$ cat config.mk
export PLATFORM = asap7
export DESIGN_NAME = coax_buffered_rx
export DESIGN_NICKNAME = d
export VERILOG_FILES = /design/src/rtl/coax_buffered_rx.sv
export SDC_FILE = /design/constraint.sdc
export NUM_CORES = 1
export LEC_CHECK = 0
export BUFFER_PORTS_ARGS = -buffer_cell BUFx4_ASAP7_75t_R
export CORE_MARGIN = 1
export CORE_UTILIZATION = 50
export CORNER = TC
export DETAILED_ROUTE_END_ITERATION = 12
export PLACE_DENSITY = 0.68
export SLEW_MARGIN = 20
export SYNTH_ARGS = -nofsm -noshare
export SYNTH_HDL_FRONTEND = slang
export SYNTH_SLANG_ARGS = --single-unit
$ cat constraint.sdc
# times in ps, capacitances in fF
create_clock -name clk -period 983 [get_ports clk]
set_clock_uncertainty 20 [all_clocks]
set_input_delay 196.6 -clock clk [delete_from_list [all_inputs] [get_ports clk]]
set_output_delay 196.6 -clock clk [all_outputs]
set_load 0.5 [all_outputs]
$ cat src/rtl/coax_buffered_rx.sv
// coax_buffered_rx -- IBM 3270 coax bi-phase receiver with a word FIFO.
//
// Decodes frames from the synchronised line receiver. A frame is at least
// five '1' start bits, a 1.5/1.5-bit low/high code violation, then words of
// {sync=1, data[9:0] MSB first, odd parity}. The frame ends with sync=0,
// one bit time high, then low. Decoded words are buffered in a FIFO that
// the host drains with read_strobe. The first error is held as a sticky
// code that takes over the data output until read_strobe clears it.
//
// Optional feature: define COAX_BUFFERED_RX_PARITY_CHECK_EN to reject words
// with bad parity (ERROR_PARITY). Otherwise the parity bit is ignored.
//
// Ports:
//   clk          in   rising-edge clock
//   reset_n      in   asynchronous active-low reset
//   rx           in   serial line (asynchronous, synchronised here)
//   read_strobe  in   pop FIFO head, or clear a pending error
//   data[9:0]    out  error ? error code : FIFO head (0 when empty)
//   full         out  FIFO holds DEPTH words
//   empty        out  FIFO holds no words
//   error        out  sticky error flag
//   active       out  receiver is inside a frame
module coax_buffered_rx #(
  parameter int CLOCKS_PER_BIT = 8,
  parameter int DEPTH          = 8
) (
  input  logic       clk,
  input  logic       reset_n,
  input  logic       rx,
  input  logic       read_strobe,
  output logic [9:0] data,
  output logic       full,
  output logic       empty,
  output logic       error,
  output logic       active
);

  localparam logic [9:0] ERROR_LOSS_OF_MIDBIT_TRANSITION = 10'h001;
  localparam logic [9:0] ERROR_PARITY                    = 10'h002;
  localparam logic [9:0] ERROR_INVALID_END_SEQUENCE      = 10'h004;
  localparam logic [9:0] ERROR_OVERFLOW                  = 10'h008;

  localparam int AW = $clog2(DEPTH);
  localparam int CW = AW + 1;
  localparam int TW = $clog2(3 * CLOCKS_PER_BIT) + 1;

  typedef logic [TW-1:0] tmr_t;
  // Timing windows in clk cycles, expressed as quarter-bit multiples.
  localparam tmr_t HALF = tmr_t'(CLOCKS_PER_BIT / 2);
  localparam tmr_t T3Q  = tmr_t'((3 * CLOCKS_PER_BIT) / 4);
  localparam tmr_t T5Q  = tmr_t'((5 * CLOCKS_PER_BIT) / 4);
  localparam tmr_t T7Q  = tmr_t'((7 * CLOCKS_PER_BIT) / 4);
  localparam tmr_t T9Q  = tmr_t'((9 * CLOCKS_PER_BIT) / 4);
  localparam tmr_t TMAX = '1;

  typedef enum logic [2:0] {
    IDLE, START_BITS, VIOLATION, SYNC, DATA, END_SEQ
  } state_e;

  // ---------------------------------------------------------------- line sync
  logic rx_meta_q, rx_s_q, rx_prev_q;
  always_ff @(posedge clk or negedge reset_n) begin
    if (!reset_n) begin
      rx_meta_q <= 1'b0;
      rx_s_q    <= 1'b0;
      rx_prev_q <= 1'b0;
    end else begin
      rx_meta_q <= rx;
      rx_s_q    <= rx_meta_q;
      rx_prev_q <= rx_s_q;
    end
  end

  logic edge_w, rise_w, mid_edge;
  assign edge_w = rx_s_q ^ rx_prev_q;
  assign rise_w = edge_w & rx_s_q;

  // ---------------------------------------------------------------- receiver
  state_e     state_q, state_d;
  tmr_t       tmr_q, tmr_d;      // cycles since last mid-bit (reference) edge
  logic [2:0] ones_q, ones_d;
  logic [3:0] bits_q, bits_d;
  logic [9:0] sh_q, sh_d;
  logic       phase_q, phase_d;
  logic       first_q, first_d;  // next word is the first of its frame

  logic       push, pop, err_ev, par_bad;
  logic [9:0] err_code;
  logic       err_q, full_q, empty_q;
  logic [9:0] code_q;

  // Edges arriving before 3/4 of a bit are bit-boundary edges and ignored;
  // only a later edge is the mid-bit transition that carries the bit value.
  assign mid_edge = edge_w && (tmr_q >= T3Q);

`ifdef COAX_BUFFERED_RX_PARITY_CHECK_EN
  assign par_bad = ~(^{sh_q, rx_s_q});
`else
  assign par_bad = 1'b0;
`endif

  always_ff @(posedge clk or negedge reset_n) begin
    if (!reset_n) begin
      state_q <= IDLE;
      tmr_q   <= '0;
      ones_q  <= '0;
      bits_q  <= '0;
      sh_q    <= '0;
      phase_q <= 1'b0;
      first_q <= 1'b0;
    end else begin
      state_q <= state_d;
      tmr_q   <= tmr_d;
      ones_q  <= ones_d;
      bits_q  <= bits_d;
      sh_q    <= sh_d;
      phase_q <= phase_d;
      first_q <= first_d;
    end
  end

  always_comb begin
    state_d  = state_q;
    tmr_d    = (tmr_q == TMAX) ? tmr_q : tmr_q + 1'b1;
    ones_d   = ones_q;
    bits_d   = bits_q;
    sh_d     = sh_q;
    phase_d  = phase_q;
    first_d  = first_q;
    push     = 1'b0;
    err_ev   = 1'b0;
    err_code = '0;
    case (state_q)
      IDLE: begin
        // Idle line is low; the first rise is the mid-bit of a start '1'.
        if (rise_w) begin
          state_d = START_BITS;
          tmr_d   = tmr_t'(1);
          ones_d  = 3'd1;
        end
      end
      START_BITS: begin
        if (mid_edge) begin
          tmr_d = tmr_t'(1);
          if (rx_s_q) ones_d = (ones_q == 3'd7) ? ones_q : ones_q + 3'd1;
          else        state_d = IDLE;
        end else if (tmr_q > T5Q) begin
          // Missing mid-bit edge with line low: start of the code violation.
          if (!rx_s_q && ones_q >= 3'd5) begin
            state_d = VIOLATION;
            phase_d = 1'b0;
          end else begin
            state_d = IDLE;
          end
        end
      end
      VIOLATION: begin
        if (!phase_q) begin
          // Low ends 2 bits after the last start-bit mid edge.
          if (edge_w) begin
            if (rx_s_q && tmr_q >= T7Q && tmr_q <= T9Q) begin
              phase_d = 1'b1;
              tmr_d   = tmr_t'(1);
            end else begin
              state_d = IDLE;
            end
          end else if (tmr_q > T9Q) begin
            state_d = IDLE;
          end
        end else begin
          // High lasts 1.5 bits; its fall opens the first sync bit, which
          // puts the timer half a bit past a virtual mid-bit edge.
          if (edge_w) begin
            if (!rx_s_q && tmr_q >= T5Q && tmr_q <= T7Q) begin
              state_d = SYNC;
              tmr_d   = HALF + tmr_t'(1);
              first_d = 1'b1;
            end else begin
              state_d = IDLE;
            end
          end else if (tmr_q > T7Q) begin
            state_d = IDLE;
          end
        end
      end
      SYNC: begin
        if (mid_edge) begin
          tmr_d = tmr_t'(1);
          if (rx_s_q) begin
            state_d = DATA;
            bits_d  = '0;
          end else begin
            state_d = END_SEQ;
            phase_d = 1'b0;
          end
        end else if (tmr_q > T5Q) begin
          err_ev   = 1'b1;
          err_code = ERROR_LOSS_OF_MIDBIT_TRANSITION;
          state_d  = IDLE;
        end
      end
      DATA: begin
        if (mid_edge) begin
          tmr_d = tmr_t'(1);
          if (bits_q == 4'd10) begin
            // rx_s_q is the parity bit; the word commits at its mid-bit.
            first_d = 1'b0;
            state_d = SYNC;
            if (par_bad) begin
              err_ev   = 1'b1;
              err_code = ERROR_PARITY;
              state_d  = IDLE;
            end else if (full_q || (first_q && !empty_q)) begin
              err_ev   = 1'b1;
              err_code = ERROR_OVERFLOW;
              state_d  = IDLE;
            end else begin
              push = 1'b1;
            end
          end else begin
            sh_d   = {sh_q[8:0], rx_s_q};
            bits_d = bits_q + 4'd1;
          end
        end else if (tmr_q > T5Q) begin
          err_ev   = 1'b1;
          err_code = ERROR_LOSS_OF_MIDBIT_TRANSITION;
          state_d  = IDLE;
        end
      end
      END_SEQ: begin
        if (!phase_q) begin
          // Sync-0 ends low; the line must rise at the next boundary.
          if (edge_w) begin
            if (rx_s_q && tmr_q < T3Q) begin
              phase_d = 1'b1;
              tmr_d   = tmr_t'(1);
            end else begin
              err_ev   = 1'b1;
              err_code = ERROR_INVALID_END_SEQUENCE;
              state_d  = IDLE;
            end
          end else if (tmr_q >= T3Q) begin
            err_ev   = 1'b1;
            err_code = ERROR_INVALID_END_SEQUENCE;
            state_d  = IDLE;
          end
        end else begin
          // High for one bit time, then back to idle low.
          if (edge_w) begin
            err_ev   = !(!rx_s_q && tmr_q >= T3Q && tmr_q <= T5Q);
            err_code = err_ev ? ERROR_INVALID_END_SEQUENCE : 10'h000;
            state_d  = IDLE;
          end else if (tmr_q > T5Q) begin
            err_ev   = 1'b1;
            err_code = ERROR_INVALID_END_SEQUENCE;
            state_d  = IDLE;
          end
        end
      end
      default: state_d = IDLE;
    endcase
  end

  // ---------------------------------------------------------------- error
  always_ff @(posedge clk or negedge reset_n) begin
    if (!reset_n) begin
      err_q  <= 1'b0;
      code_q <= '0;
    end else if (err_q && read_strobe) begin
      err_q  <= 1'b0;
      code_q <= '0;
    end else if (err_ev && !err_q) begin
      err_q  <= 1'b1;
      code_q <= err_code;
    end
  end

  // ---------------------------------------------------------------- FIFO
  logic [9:0]    mem_q [DEPTH];
  logic [AW-1:0] wr_ptr_q, rd_ptr_q;
  logic [CW-1:0] cnt_q, cnt_d;

  // A strobe while an error is pending only clears the error.
  assign pop   = read_strobe && !err_q && !empty_q;
  assign cnt_d = cnt_q + {{AW{1'b0}}, push} - {{AW{1'b0}}, pop};

  always_ff @(posedge clk or negedge reset_n) begin
    if (!reset_n) begin
      wr_ptr_q <= '0;
      rd_ptr_q <= '0;
      cnt_q    <= '0;
      full_q   <= 1'b0;
      empty_q  <= 1'b1;
    end else begin
      if (push) wr_ptr_q <= wr_ptr_q + 1'b1;
      if (pop)  rd_ptr_q <= rd_ptr_q + 1'b1;
      cnt_q   <= cnt_d;
      full_q  <= (cnt_d == CW'(DEPTH));
      empty_q <= (cnt_d == '0);
    end
  end

  always_ff @(posedge clk) begin
    if (push) mem_q[wr_ptr_q] <= sh_q;
  end

  assign data   = err_q ? code_q : (empty_q ? 10'h000 : mem_q[rd_ptr_q]);
  assign full   = full_q;
  assign empty  = empty_q;
  assign error  = err_q;
  assign active = (state_q != IDLE);

endmodule

Word level (Yosys, flattened, before mapping) --
Memory sizes are Yosys's and may differ from the RTL's. Cells that the tools add are included.
Word-level totals: bits in registers 54, memory bits (writable) 80, logic and storage cells 205, memories kept 1
Memory list:
- mem_q | depth 8, bits a word 10, rd ports 1, clocked after memory_dff 0, wr ports 1, RTL line 279 | logic [9:0] mem_q [DEPTH];
Cells by class: $add $sub $neg 7, order comparisons 11, equality and inequality tests 33, mux-type cells 99, bitwise gates (word level) 3, reduce and logical (&&, ||, !) cells 34
Operator list (number):
- two-way mux 3 bit | 27
- two-way mux 10 bit | 7
- two-way mux 6 bit | 11
- two-way mux 1 bit | 37
- inequality test 2 bit (second input constant) | 16
- case mux 10 bit (3 select lines) | 1
- two-way mux 4 bit | 6
- case mux 6 bit (4 select lines) | 1
- inequality test 4 bit (second input constant) | 5
- case mux 3 bit (6 select lines) | 1
- logical AND 1 bit | 14
- greater-or-equal comparator 6 x 4 -> 1 bit (second input constant) | 2
- > comparator 6 x 4 -> 1 bit (second input constant) | 2
- <= comparator 6 x 4 -> 1 bit (second input constant) | 2
- AND reduction 6 bit | 2
- AND reduction 5 bit | 2
- adder 3 x 1 -> 3 bit (second input constant) | 3
- equality test 3 bit (second input constant) | 3
- inequality test 3 bit (second input constant) | 3
- AND reduction 9 bit | 1
- equality test 4 bit (second input constant) | 2
- case mux 4 bit (2 select lines) | 1
- nonzero test 2 bit | 4
- adder 6 x 1 -> 6 bit (second input constant) | 1
- 27 further kinds | 33

Longest topological paths before layout --
Gate-level depths: netlist of the first run.
depth after elaboration 10, gate-level depth with buffers 11, depth with buffers taken out 9

Least setup slack after synthesis of the first run --
Ideal clock, no wire load.
path kind in2reg, from in read_strobe, to reg empty_q, in the netlist empty, arrival time 446.1 ps, data required time 937.7 ps, setup slack 491.6 ps, stages 8, path buffers 1, cell sequence AND3x1 -> BUFx2 -> XNOR2x2 -> AND2x2 -> FAx1 -> XNOR2x2 -> XOR2x2 -> AND5x1
On the way: word-level cells in the longest chain between the ends 4
RTL lines:
- from (decl) | RTL line 30 | input logic read_strobe,
- logical AND 1 bit (2 in series) | RTL line 284 | assign pop = read_strobe && !err_q && !empty_q;
- subtractor 4 x 1 -> 4 bit | RTL line 285 | assign cnt_d = cnt_q + {{AW{1'b0}}, push} - {{AW{1'b0}}, pop};
- logical NOT 4 bit | RTL line 299 | empty_q <= (cnt_d == '0);
- to (signal assigned) | RTL line 299
- to (decl) | RTL line 89 | logic err_q, full_q, empty_q;
Every way passes these cells. A chain may end at the register's enable or synchronous reset.

Worst setup path after layout of the first run --
from reg rd_ptr_q[0], to out data[3]
On the way: word-level cells in the longest chain between the ends 3
RTL lines:
- from (decl) | RTL line 280 | logic [AW-1:0] wr_ptr_q, rd_ptr_q;
- from (signal assigned) | RTL line 296 | if (pop) rd_ptr_q <= rd_ptr_q + 1'b1;
- memory (8 x 10 bit)
- two-way mux 10 bit (2 in series) | RTL line 307 | assign data = err_q ? code_q : (empty_q ? 10'h000 : mem_q[rd_ptr_q]);
- to (decl) | RTL line 31 | output logic [9:0] data,
Every way passes these cells.

==> reports/qor.log, run 1 <==
INFO  power_and_ir_drop switchingPower=0.1988mW
INFO  place          finalWeightedCongestion=0.5615
INFO  cells_and_area finish.net_count=783
INFO  critical_path  crit_arrival=481ps
INFO  grt            grt_util_all_layers=9.123%
INFO  critical_path  start_kind=flop
INFO  min_path       hp-class=flop to flop
INFO  route          detail_route.vias_per_cell=7.442
INFO  route          dr.first_iter.drc_count=186
INFO  clock_tree     cts_made_buffers=17
INFO  route          num_vias=6646
INFO  grt            grt_max_degree=65
INFO  die            fp.dieH=16.07um
INFO  power_and_ir_drop power.clock.fraction=33.4%
INFO  critical_path  worst-setup-path-type=flop to output pin
INFO  die            io_pins=18
INFO  cells_and_area post-route-cell-area=107.9um^2
INFO  clock_tree     clock_latency=83ps
INFO  synthesis      yosys_warning_count=1
INFO  cells_and_area seq_area=41.14um^2
INFO  synthesis      async_reset_ff_share=37.01%
INFO  timing         finalSetupViolCount=0
INFO  synthesis      synth_flop_cell=DFFHQNx1
INFO  die            placeableCoreArea=193.3um^2
INFO  cells_and_area finalCoreUtilization=55.79%
INFO  timing         final_hold_viol_count=0
INFO  clock_tree     numClockSinks=127
INFO  power_and_ir_drop pwr-share-seq=33.3%
INFO  synthesis      post_synth_num_cell_types=38
INFO  timing         fin_crit_sh=70.99%
INFO  timing         fin_setup_tns=0ps
INFO  clock_tree     post-cts-setup-buffers=0
INFO  power_and_ir_drop vdd_drop_max=1871uV
INFO  critical_path  crit_path_end_kind=output pin
INFO  synthesis      syn_area=99.03um^2
INFO  route          avgRoutedWirePerCell=2.111um
INFO  route          drtAntennaViolNets=0
INFO  die            die_span_x=16.07um
INFO  clock_tree     clock_buffer_depth=2
INFO  cells_and_area antenna_cells=0
INFO  synthesis      cells_after_synthesis=750
INFO  die            num_rows=51
INFO  power_and_ir_drop p_int=0.4014mW
INFO  run_status     outcome=completed
INFO  clock_tree     clock_tree.root_cell=BUFx4
INFO  cells_and_area final_cells=893
INFO  grt            first_pass_grt_wire_length=3056um
INFO  place          place_area=101.3um^2
INFO  power_and_ir_drop leakage=97.70nW
INFO  critical_path  worstPathCellList=BUFx3 > NAND2x1 > OA211x2 > OR3x1 > AO32x1 > BUFx4
INFO  synthesis      yosys_top_cell_area_share=23.56%
INFO  critical_path  cp_max_fo=64
INFO  grt            grt-ovfl-total=0
INFO  critical_path  critical_path.slowest_cell=DFFASRHQNx1
INFO  power_and_ir_drop comb_power_share=33.3%
INFO  synthesis      synth_area_per_cell=0.1320um^2
INFO  timing         max-slew-margin-rel=41.43%
INFO  die            die_area=258.3um^2
INFO  synthesis      synth_area_leader_cell=DFFHQNx1
INFO  route          detail_route.drc_violations=0
INFO  route          detailedRoute.firstPassIterationCount=3
INFO  cells_and_area layout-area-overhead-vs-synth=8.923%
INFO  clock_tree     post_cts_resize_count=0
INFO  clock_tree     h_tree_depth=4
INFO  cells_and_area layout-drive-gt1-share=28.45%
INFO  timing         grt_setup_unrepaired=no
INFO  synthesis      synth.ff_latch_count=127
INFO  route          drt_wl_total=1885um
INFO  clock_tree     clk_pin_slew_worst_paths=15ps
INFO  timing         slew_viol_final=0
INFO  critical_path  crit_path_max_incr_delay=123ps
INFO  power_and_ir_drop power.density=5565nW/um^2
INFO  cells_and_area area_used_by_multi_input_combinational_logic=49.89um^2
INFO  place          placed_cells=861
INFO  synthesis      synth.yosys.seq_area_share=41.55%
INFO  grt            first_global_vias=6207
INFO  clock_tree     cts_tree=built
INFO  timing         period_needed=697.8ps
INFO  timing         tightest_slew=187.4ps
INFO  die            floorplan.initialDensity=51.22%
INFO  critical_path  critical_path_required=766ps
INFO  power_and_ir_drop swShare=33.11%
INFO  timing         clock.fmax=1.433GHz
INFO  synthesis      synth_top_cells_by_area=DFFHQNx1 24%, DFFASRHQNx1 18%, AOI21x1 11%
INFO  place          detailed_place_hpwl=1359um
INFO  clock_tree     cts_hold_repair.buffers=0
INFO  cells_and_area fillCellCount=936
INFO  run            maxCapViolations=0
INFO  place          port_buffers=17
[placed cells by master, fill, tap and decap left out, types with 2 or more instances in the layout]
cell type    netlist  layout
XOR2x2             4       4
BUFx24             0       5
NAND2x1           56      56
INVx3              0       2
OAI21x1            9       9
DFFHQNx1          80      80
OA211x2           44      44
AO21x1            29      29
NOR2x2             2       2
AND3x1            26      26
OR2x2              7       7
BUFx10             0      17
OR3x1             41      41
OA21x2            15      15
OR5x1              2       2
DFFASRHQNx1       47      47
TIEHIx1            1      47
INVx5              0       3
AND4x1            11      11
BUFx4              0      19
AOI21x1           95      95
AND5x1             6       6
AO32x1             5       5
OR4x1             13      13
NOR2x1            14      14
INVx1             76      77
AND2x2            92      92
XNOR2x2            8       8
[path summary, 6_finish.rpt]
kind / startpoint / endpoint / slack [ps] / cells past startpoint
hold / removal: rx_meta_q / rx_s_q / 28 / 1
setup / recovery: rd_ptr_q[0] / data[3] / 285 / 6
max in group asynchronous: reset_n / empty / 764 / 1
min in group asynchronous: reset_n / tmr_q[1] / 112 / 1
setup reg to reg: tmr_q[4] / empty / 539 / 8
hold reg to reg: rx_meta_q / rx_s_q / 28 / 1
[state kept, by name, summed over array words and instances (netlist names), 3 cells and up]
name / count
mem_q: 80
code_q: 3
rd_ptr_q: 3
sh_q: 10
bits_q: 4
cnt_q: 4
wr_ptr_q: 3
tmr_q: 6
ones_q: 3
state_q: 3
[final cells by class]
| type | instances | area share, % |
|---|---|---|
| Clock buffer | 25 | 5.542 |
| Clock inverter | 7 | 0.5677 |
| Timing Repair Buffer | 18 | 1.690 |
| Tap cell | 102 | 2.757 |
| Multi-Input combinational cell | 490 | 46.26 |
| Inverter | 77 | 3.136 |
| Sequential cell | 127 | 38.15 |
| Tie cell | 47 | 1.906 |
[kinds of logic (layout without fill, tap and decap cells)]
logic type	after synthesis	in the layout	share of synthesized area, %
AOI/OAI and AO/OA	204	204	23.20
xor gates and xnor gates	13	13	2.120
adders and majority gates	1	1	0.2061
buffers and inverters	132	127	8.024
DFF	127	127	41.55
other	1	47	0.04417
and+or+nand+nor	272	272	24.85
[synth_stat cells (9+ instances only)]
cell type,count
OA211x2,44
OAI21x1,9
AO21x1,29
DFFASRHQNx1,47
AND2x2,92
DFFHQNx1,80
AND3x1,26
OR4x1,13
NAND2x1,56
NOR2x1,14
AND4x1,11
INVx1,76
OA21x2,15
BUFx2,45
OR3x1,41
AOI21x1,95
[metrics by stage]
stage | worst slack, ps | hold slack, ps | power, mW
after floorplan | 491.6 | 26.63 | 0.3692
after global placement | 391.6 | 28.87 | 0.4003
after detailed placement | 382.5 | 28.75 | 0.4025
after CTS | 290.5 | 28.30 | 0.6009
after global routing | 271.1 | 28.77 | 0.6171
final | 285.2 | 27.62 | 0.6003
[critical path, delay by kind of cell, from the launching register on]
kind	cells	cell delay [ps]
compound gates	2	77
buf+inv	2	135
simple gates	2	49
flops	1	123
[layer usage]
| layer | up-vias | routed length, um | track usage [%] |
|---|---|---|---|
| M7 | - | 0 | 0 |
| M6 | 0 | 0 | 0 |
| M5 | 0 | 29 | 2.188 |
| M4 | 34 | 155 | 2.259 |
| M3 | 353 | 987 | 19.02 |
| M2 | 3714 | 713 | 20.87 |
| M1 | 2545 | - | - |
[power groups by stage]
stage               sequential (mW)  clock [mW]  combinational, mW
CTS                           0.200       0.201              0.200
global route                  0.202       0.207              0.209
finish                        0.200       0.200              0.200
floorplan                     0.178           0              0.191
detailed placement            0.204           0              0.199
global placement              0.203           0              0.197
No activity file was read; power rests on OpenSTA's default activity.
==> inputs of run 2 (changes only) <==
==> constraint.sdc (replaced) <==
# times in ps, capacitances in fF
create_clock -name clk -period 705 [get_ports clk]
set_clock_uncertainty 20 [all_clocks]
set_input_delay 141 -clock clk [delete_from_list [all_inputs] [get_ports clk]]
set_output_delay 141 -clock clk [all_outputs]
set_load 0.5 [all_outputs]
==> reports/qor.log, run 2 (synthesis results as in run 1) <==
INFO  clock_tree     clock_buffer_depth=2 [unchanged]
INFO  die            num_rows=51 [unchanged]
INFO  timing         tightest_slew=149.8ps [was 187.4 ps]
INFO  critical_path  crit_path_max_incr_delay=115ps [was 123 ps]
INFO  route          routed.top_layer=M5 [unchanged]
INFO  critical_path  critical_path.slowest_cell=DFFASRHQNx1 [unchanged]
INFO  critical_path  reg2reg_slack=258ps [was 539 ps]
INFO  timing         grt_setup_unrepaired=no [unchanged]
INFO  clock_tree     cts_made_buffers=17 [unchanged]
INFO  clock_tree     h_tree_depth=4 [unchanged]
INFO  die            die_span_x=16.07um [unchanged]
INFO  route          num_vias=6683 [was 6646]
INFO  die            placeableCoreArea=193.3um^2 [unchanged]
INFO  critical_path  worstPathBufferInverterCount=2 [unchanged]
INFO  cells_and_area antenna_cells=0 [unchanged]
INFO  clock_tree     cts_hold_repair.buffers=0 [unchanged]
INFO  critical_path  worst-path-stages=5 [was 6]
INFO  power_and_ir_drop leakage=95.27nW [was 97.70 nW]
INFO  critical_path  cp_max_fo=22 [was 64]
INFO  critical_path  critical_path.reg2reg.endpoint=empty [unchanged]
INFO  power_and_ir_drop vdd_drop_max=2413uV [was 1871 uV]
INFO  grt            first_global_vias=6183 [was 6207]
INFO  critical_path  worst-r2r-cell-count=8 [unchanged]
INFO  place          finalWeightedCongestion=0.5590 [was 0.5615]
INFO  grt            grt_max_degree=69 [was 65]
INFO  cells_and_area largest_reg_flops=80 [unchanged]
INFO  timing         finalSetupViolCount=0 [unchanged]
INFO  route          detail_route.vias_per_cell=7.484 [was 7.442]
INFO  clock_tree     numClockSinks=127 [unchanged]
INFO  route          drtAntennaViolNets=0 [unchanged]
INFO  route          detailedRoute.firstPassIterationCount=4 [was 3]
INFO  critical_path  crit_path_end_kind=output pin [unchanged]
INFO  timing         final_hold_viol_count=0 [unchanged]
INFO  run            maxCapViolations=0 [unchanged]
INFO  clock_tree     clock_latency=85ps [was 83 ps]
INFO  cells_and_area finish.net_count=783 [unchanged]
INFO  timing         clock.fmax=1.624GHz
INFO  place          placed_cells=861 [unchanged]
INFO  die            io_pins=18 [unchanged]
INFO  place          detailed_place_hpwl=1429um [was 1359 um]
INFO  route          m4WireLength=144um [was 155 um]
INFO  clock_tree     clock_tree.root_cell=BUFx4 [unchanged]
INFO  critical_path  worst-setup-path-type=flop to output pin [unchanged]
INFO  cells_and_area registers.top_by_ff_count=mem_q [unchanged]
INFO  die            fp.dieH=16.07um [unchanged]
INFO  critical_path  worstPathCellList=INVx1 > OA211x2 > OR3x1 > AO32x1 > BUFx4 [was BUFx3 > NAND2x1 > OA211x2 > OR3x1 > AO32x1 > BUFx4]
INFO  critical_path  start_kind=flop [unchanged]
INFO  run_status     outcome=completed [unchanged]
INFO  timing         max-slew-margin-rel=53.20% [was 41.43%]
INFO  cells_and_area mostFrequentLayoutCell=AOI21x1 [unchanged]
INFO  route          detail_route.drc_violations=0 [unchanged]
INFO  timing         slew_viol_final=0 [unchanged]
INFO  cells_and_area layout-drive-gt1-share=28.57% [was 28.45%]
INFO  die            floorplan.initialDensity=51.22% [unchanged]
INFO  route          drt_wl_total=1951um [was 1885 um]
INFO  min_path       hp-class=flop to flop [unchanged]
INFO  grt            first_pass_grt_wire_length=3112um [was 3056 um]
INFO  route          m3WireLength=1030um [was 987 um]
INFO  clock_tree     clk_pin_slew_worst_paths=16ps [was 15 ps]
INFO  critical_path  timing.critical_path.from=rd_ptr_q[1] [was rd_ptr_q[0]]
INFO  clock_tree     cts_tree=built [unchanged]
INFO  critical_path  crit_arrival=455ps [was 481 ps]
INFO  clock_tree     post_cts_resize_count=0 [unchanged]
INFO  cells_and_area final_cells=893 [unchanged]
INFO  critical_path  cp-endpoint=data[3] [unchanged]
INFO  cells_and_area fillCellCount=953 [was 936]
INFO  cells_and_area top_regs=mem_q x80, sh_q x10, tmr_q x6 [unchanged]
INFO  route          dr.first_iter.drc_count=157 [was 186]
INFO  critical_path  regToRegStartpoint=tmr_q[4] [unchanged]
INFO  route          avgRoutedWirePerCell=2.185um [was 2.111 um]
INFO  min_path       timing.hold.worst.start=rx_meta_q [unchanged]
INFO  cells_and_area most-common-layout-cells=95 x AOI21x1, 92 x AND2x2, 80 x DFFHQNx1, 76 x INVx1, 56 x NAND2x1 [was 95 x AOI21x1, 92 x AND2x2, 80 x DFFHQNx1, 77 x INVx1, 56 x NAND2x1]
INFO  timing         period_needed=615.6ps
INFO  critical_path  cp_top_family=flip-flops [was buffers and inverters]
INFO  timing         fin_crit_sh=87.32%
INFO  timing         fin_setup_tns=0ps [unchanged]
INFO  grt            grt-ovfl-total=0 [unchanged]
INFO  grt            grt_util_all_layers=9.327% [was 9.123%]
INFO  place          port_buffers=17 [unchanged]
INFO  clock_tree     post-cts-setup-buffers=0 [unchanged]
INFO  cells_and_area layout-area-overhead-vs-synth=7.538% [was 8.923%]
INFO  route          m2Wirelength=754um [was 713 um]
INFO  die            die_area=258.3um^2 [unchanged]
INFO  power_and_ir_drop power.density=7342nW/um^2 [was 5565 nW/um^2]
INFO  critical_path  critical_path_required=544ps [was 766 ps]
-- run 2: cell types whose count changed in the layout (fill, tap and decap cells not counted), moves of 2 or more --
cell / previous run / this run
BUFx10: 17 / 19
BUFx24: 5 / 0
INVx4: 0 / 5
INVx5: 3 / 1
-- run 2: worst min path at each step --
stage                         to  slack (ps)  depth (start not counted)
final                     rx_s_q          23                          1
after global placement    rx_s_q          28                          1
after global routing      rx_s_q          24                          1
after CTS                 rx_s_q          24                          1
after detailed placement  rx_s_q          28                          1
after floorplan           rx_s_q          27                          1
-- run 2: stage by stage --
stage / util, % / hold WS [ps] / instance area [um^2] / power [mW] / setup slack, ps
after floorplan: - / 26.63 / 101.0 / 0.5148 / 269.2
after CTS: 55.08 / 23.61 / 106.5 / 0.7824 / 100.2
after global placement: 52.44 / 27.54 / 101.4 / 0.5596 / 199.5
final: 55.08 / 23.01 / 106.5 / 0.7818 / 89.41
after global routing: 55.08 / 24.11 / 106.5 / 0.8046 / 73.67
after detailed placement: 52.44 / 28.40 / 101.4 / 0.5631 / 191.9
-- run 2: area by class of cell --
cell class	count	area (um^2)	share of cell area (%)
tie cells	47	2.056	1.930
clock inverters	10	0.9185	0.8625
repair buffers	18	1.939	1.821
multi-input cells	490	49.89	46.85
inverters	77	3.383	3.176
clock buffers	22	4.184	3.929
well taps	102	2.974	2.793
flip-flops and latches	127	41.14	38.64
-- run 2: power breakdown --
part / internal [mW] / switching (mW) / total [mW]
registers: 0.227 / 0.0518 / 0.279
clock network: 0.128 / 0.0941 / 0.222
logic: 0.149 / 0.132 / 0.281
total: 0.504 / 0.278 / 0.782
-- run 2: routing by layer --
metal  global-route usage, %  vias to the layer above
M7                         0                        -
M6                         0                        0
M5                     1.688                        0
M4                     2.364                       28
M3                     19.94                      335
M2                     21.16                     3776
M1                         -                     2544
==> inputs of run 3 (changes only) <==
--- a/config.mk
+++ b/config.mk
@@ -10,7 +10,7 @@
 export CORE_UTILIZATION = 50
 export CORNER = TC
 export DETAILED_ROUTE_END_ITERATION = 12
-export PLACE_DENSITY = 0.68
+export PLACE_DENSITY_LB_ADDON = 0.12
 export SLEW_MARGIN = 20
 export SYNTH_ARGS = -nofsm -noshare
 export SYNTH_HDL_FRONTEND = slang
==> reports/qor.log, run 3 (synthesis results as in run 1) <==
INFO  cells_and_area layout-area-overhead-vs-synth=7.995% [was 7.538%]
INFO  cells_and_area most-common-layout-cells=95 x AOI21x1, 92 x AND2x2, 80 x DFFHQNx1, 76 x INVx1, 56 x NAND2x1 [unchanged]
INFO  clock_tree     clock_buffer_depth=2 [unchanged]
INFO  die            num_rows=51 [unchanged]
INFO  power_and_ir_drop power.density=7494nW/um^2 [was 7342 nW/um^2]
INFO  power_and_ir_drop p_total=0.8015mW [was 0.7818 mW]
INFO  cells_and_area layout-drive-gt1-share=28.57% [unchanged]
INFO  place          place_area=101.3um^2 [was 101.4 um^2]
INFO  power_and_ir_drop vdd_drop_max=2251uV [was 2413 uV]
INFO  timing         finalSetupViolCount=0 [unchanged]
INFO  critical_path  cp_max_fo=22 [unchanged]
INFO  critical_path  crit_arrival=451ps [was 455 ps]
INFO  timing         fin_crit_sh=86.75% [was 87.32%]
INFO  grt            first_global_vias=6088 [was 6183]
INFO  route          drt_wl_total=2005um [was 1951 um]
INFO  clock_tree     h_tree_depth=4 [unchanged]
INFO  critical_path  critical_path_required=544ps [about the same]
INFO  clock_tree     numClockSinks=127 [unchanged]
INFO  cells_and_area finalCoreUtilization=55.32% [was 55.08%]
INFO  timing         period_needed=611.6ps [was 615.6 ps]
INFO  route          m4WireLength=140um [was 144 um]
INFO  clock_tree     clock_latency=83ps [was 85 ps]
INFO  route          num_vias=6626 [was 6683]
INFO  power_and_ir_drop leakage=96.04nW [was 95.27 nW]
INFO  route          routed.top_layer=M5 [unchanged]
INFO  clock_tree     clock_tree.root_cell=BUFx4 [unchanged]
INFO  route          drtAntennaViolNets=0 [unchanged]
INFO  clock_tree     post_cts_resize_count=0 [unchanged]
INFO  cells_and_area area_used_by_multi_input_combinational_logic=49.89um^2 [unchanged]
INFO  die            fp.dieH=16.07um [unchanged]
INFO  die            floorplan.initialDensity=51.22% [unchanged]
INFO  cells_and_area registers.top_by_ff_count=mem_q [unchanged]
INFO  timing         fin_setup_tns=0ps [unchanged]
INFO  die            placeableCoreArea=193.3um^2 [unchanged]
INFO  place          detailed_place_hpwl=1432um [was 1429 um]
INFO  grt            grt_max_degree=83 [was 69]
INFO  grt            first_pass_grt_wire_length=3145um [was 3112 um]
INFO  timing         grt_setup_unrepaired=no [unchanged]
INFO  route          detail_route.vias_per_cell=7.420 [was 7.484]
INFO  cells_and_area mostFrequentLayoutCell=AOI21x1 [unchanged]
INFO  clock_tree     clk_pin_slew_worst_paths=15ps [was 16 ps]
INFO  critical_path  start_kind=flop [unchanged]
INFO  cells_and_area top_regs=mem_q x80, sh_q x10, tmr_q x6 [unchanged]
INFO  clock_tree     cts_hold_repair.buffers=0 [unchanged]
INFO  cells_and_area finish.net_count=783 [unchanged]
INFO  timing         tightest_slew=241.7ps [was 149.8 ps]
INFO  route          detailedRoute.firstPassIterationCount=4 [unchanged]
INFO  run            maxCapViolations=0 [unchanged]
INFO  route          detail_route.drc_violations=0 [unchanged]
INFO  die            die_area=258.3um^2 [unchanged]
INFO  cells_and_area antenna_cells=0 [unchanged]
INFO  timing         slew_viol_final=0 [unchanged]
INFO  critical_path  worst-setup-path-type=flop to output pin [unchanged]
INFO  clock_tree     cts_tree=built [unchanged]
INFO  timing         final_hold_viol_count=0 [unchanged]
INFO  place          port_buffers=17 [unchanged]
INFO  cells_and_area fillCellCount=1010 [was 953]
INFO  clock_tree     cts_made_buffers=17 [unchanged]
INFO  route          m3WireLength=1084um [was 1030 um]
INFO  grt            grt-ovfl-total=0 [unchanged]
INFO  clock_tree     post-cts-setup-buffers=0 [unchanged]
INFO  place          finalWeightedCongestion=0.5673 [was 0.5590]
INFO  min_path       hp-class=flop to flop [unchanged]
INFO  run_status     outcome=completed [unchanged]
INFO  timing         max-slew-margin-rel=24.46% [was 53.20%]
INFO  die            io_pins=18 [unchanged]
INFO  route          m2Wirelength=756um [was 754 um]
INFO  cells_and_area largest_reg_flops=80 [unchanged]
INFO  timing         clock.fmax=1.635GHz [was 1.624 GHz]
INFO  critical_path  crit_path_end_kind=output pin [unchanged]
INFO  route          dr.first_iter.drc_count=169 [was 157]
INFO  grt            grt_util_all_layers=9.540% [was 9.327%]
INFO  cells_and_area seq_area=41.14um^2 [unchanged]
INFO  die            die_span_x=16.07um [unchanged]
INFO  cells_and_area post-route-cell-area=106.9um^2 [was 106.5 um^2]
INFO  route          avgRoutedWirePerCell=2.245um [was 2.185 um]
[run 3: cell types whose count changed in the layout (fill, tap and decap cells not counted), sizes merged]
cell and change:
INV -4, BUF +4
[run 3: area by class of cell]
| cell class | instances | area share (%) |
|---|---|---|
| Tap cell | 102 | 2.781 |
| Sequential cell | 127 | 38.47 |
| Inverter | 77 | 3.163 |
| Clock inverter | 6 | 0.4363 |
| Tie cell | 47 | 1.922 |
| Clock buffer | 26 | 4.813 |
| Multi-Input combinational cell | 490 | 46.65 |
| Timing Repair Buffer | 18 | 1.759 |
[run 3: worst paths after layout]
check | depth (start not counted) | slack, ps | endpoint | start
worst max-delay path | 5 | 93 | data[2] | rd_ptr_q[1]
worst min-delay path | 1 | 23 | rx_s_q | rx_meta_q
worst max register to register | 8 | 259 | empty | tmr_q[4]
worst min register to register | 1 | 23 | rx_s_q | rx_meta_q
max in group asynchronous | 1 | 525 | empty | reset_n
min in group asynchronous | 1 | 45 | ones_q[2] | reset_n
[run 3: through the flow]
step / setup WS [ps] / cells / hold WS [ps]
floorplan: 269.2 / 796 / 26.63
global placement: 189.1 / 861 / 26.98
detailed placement: 180.8 / 861 / 27.37
CTS: 93.38 / 893 / 22.91
global route: 72.43 / 893 / 24.42
finish: 93.43 / 893 / 22.63
[run 3: where the power goes]
group          total, mW  leakage (nW)  switching [mW]  internal, mW
clock              0.242          8.13          0.0886         0.153
combinational      0.284          63.6           0.136         0.148
sequential         0.276          24.3          0.0485         0.227
[run 3: layer usage]
| metal | up-vias | track usage (%) |
|---|---|---|
| M7 | - | 0 |
| M2 | 3702 | 21.20 |
| M1 | 2544 | - |
| M4 | 20 | 2.334 |
| M3 | 360 | 20.81 |
| M5 | 0 | 1.766 |
| M6 | 0 | 0 |
[run 3: critical path, stage by stage (launching register included)]
cell	delay (ps)
DFFASRHQNx1	113
INVx1	91
OA211x2	75
OR3x1	30
AO32x1	30
BUFx4	26
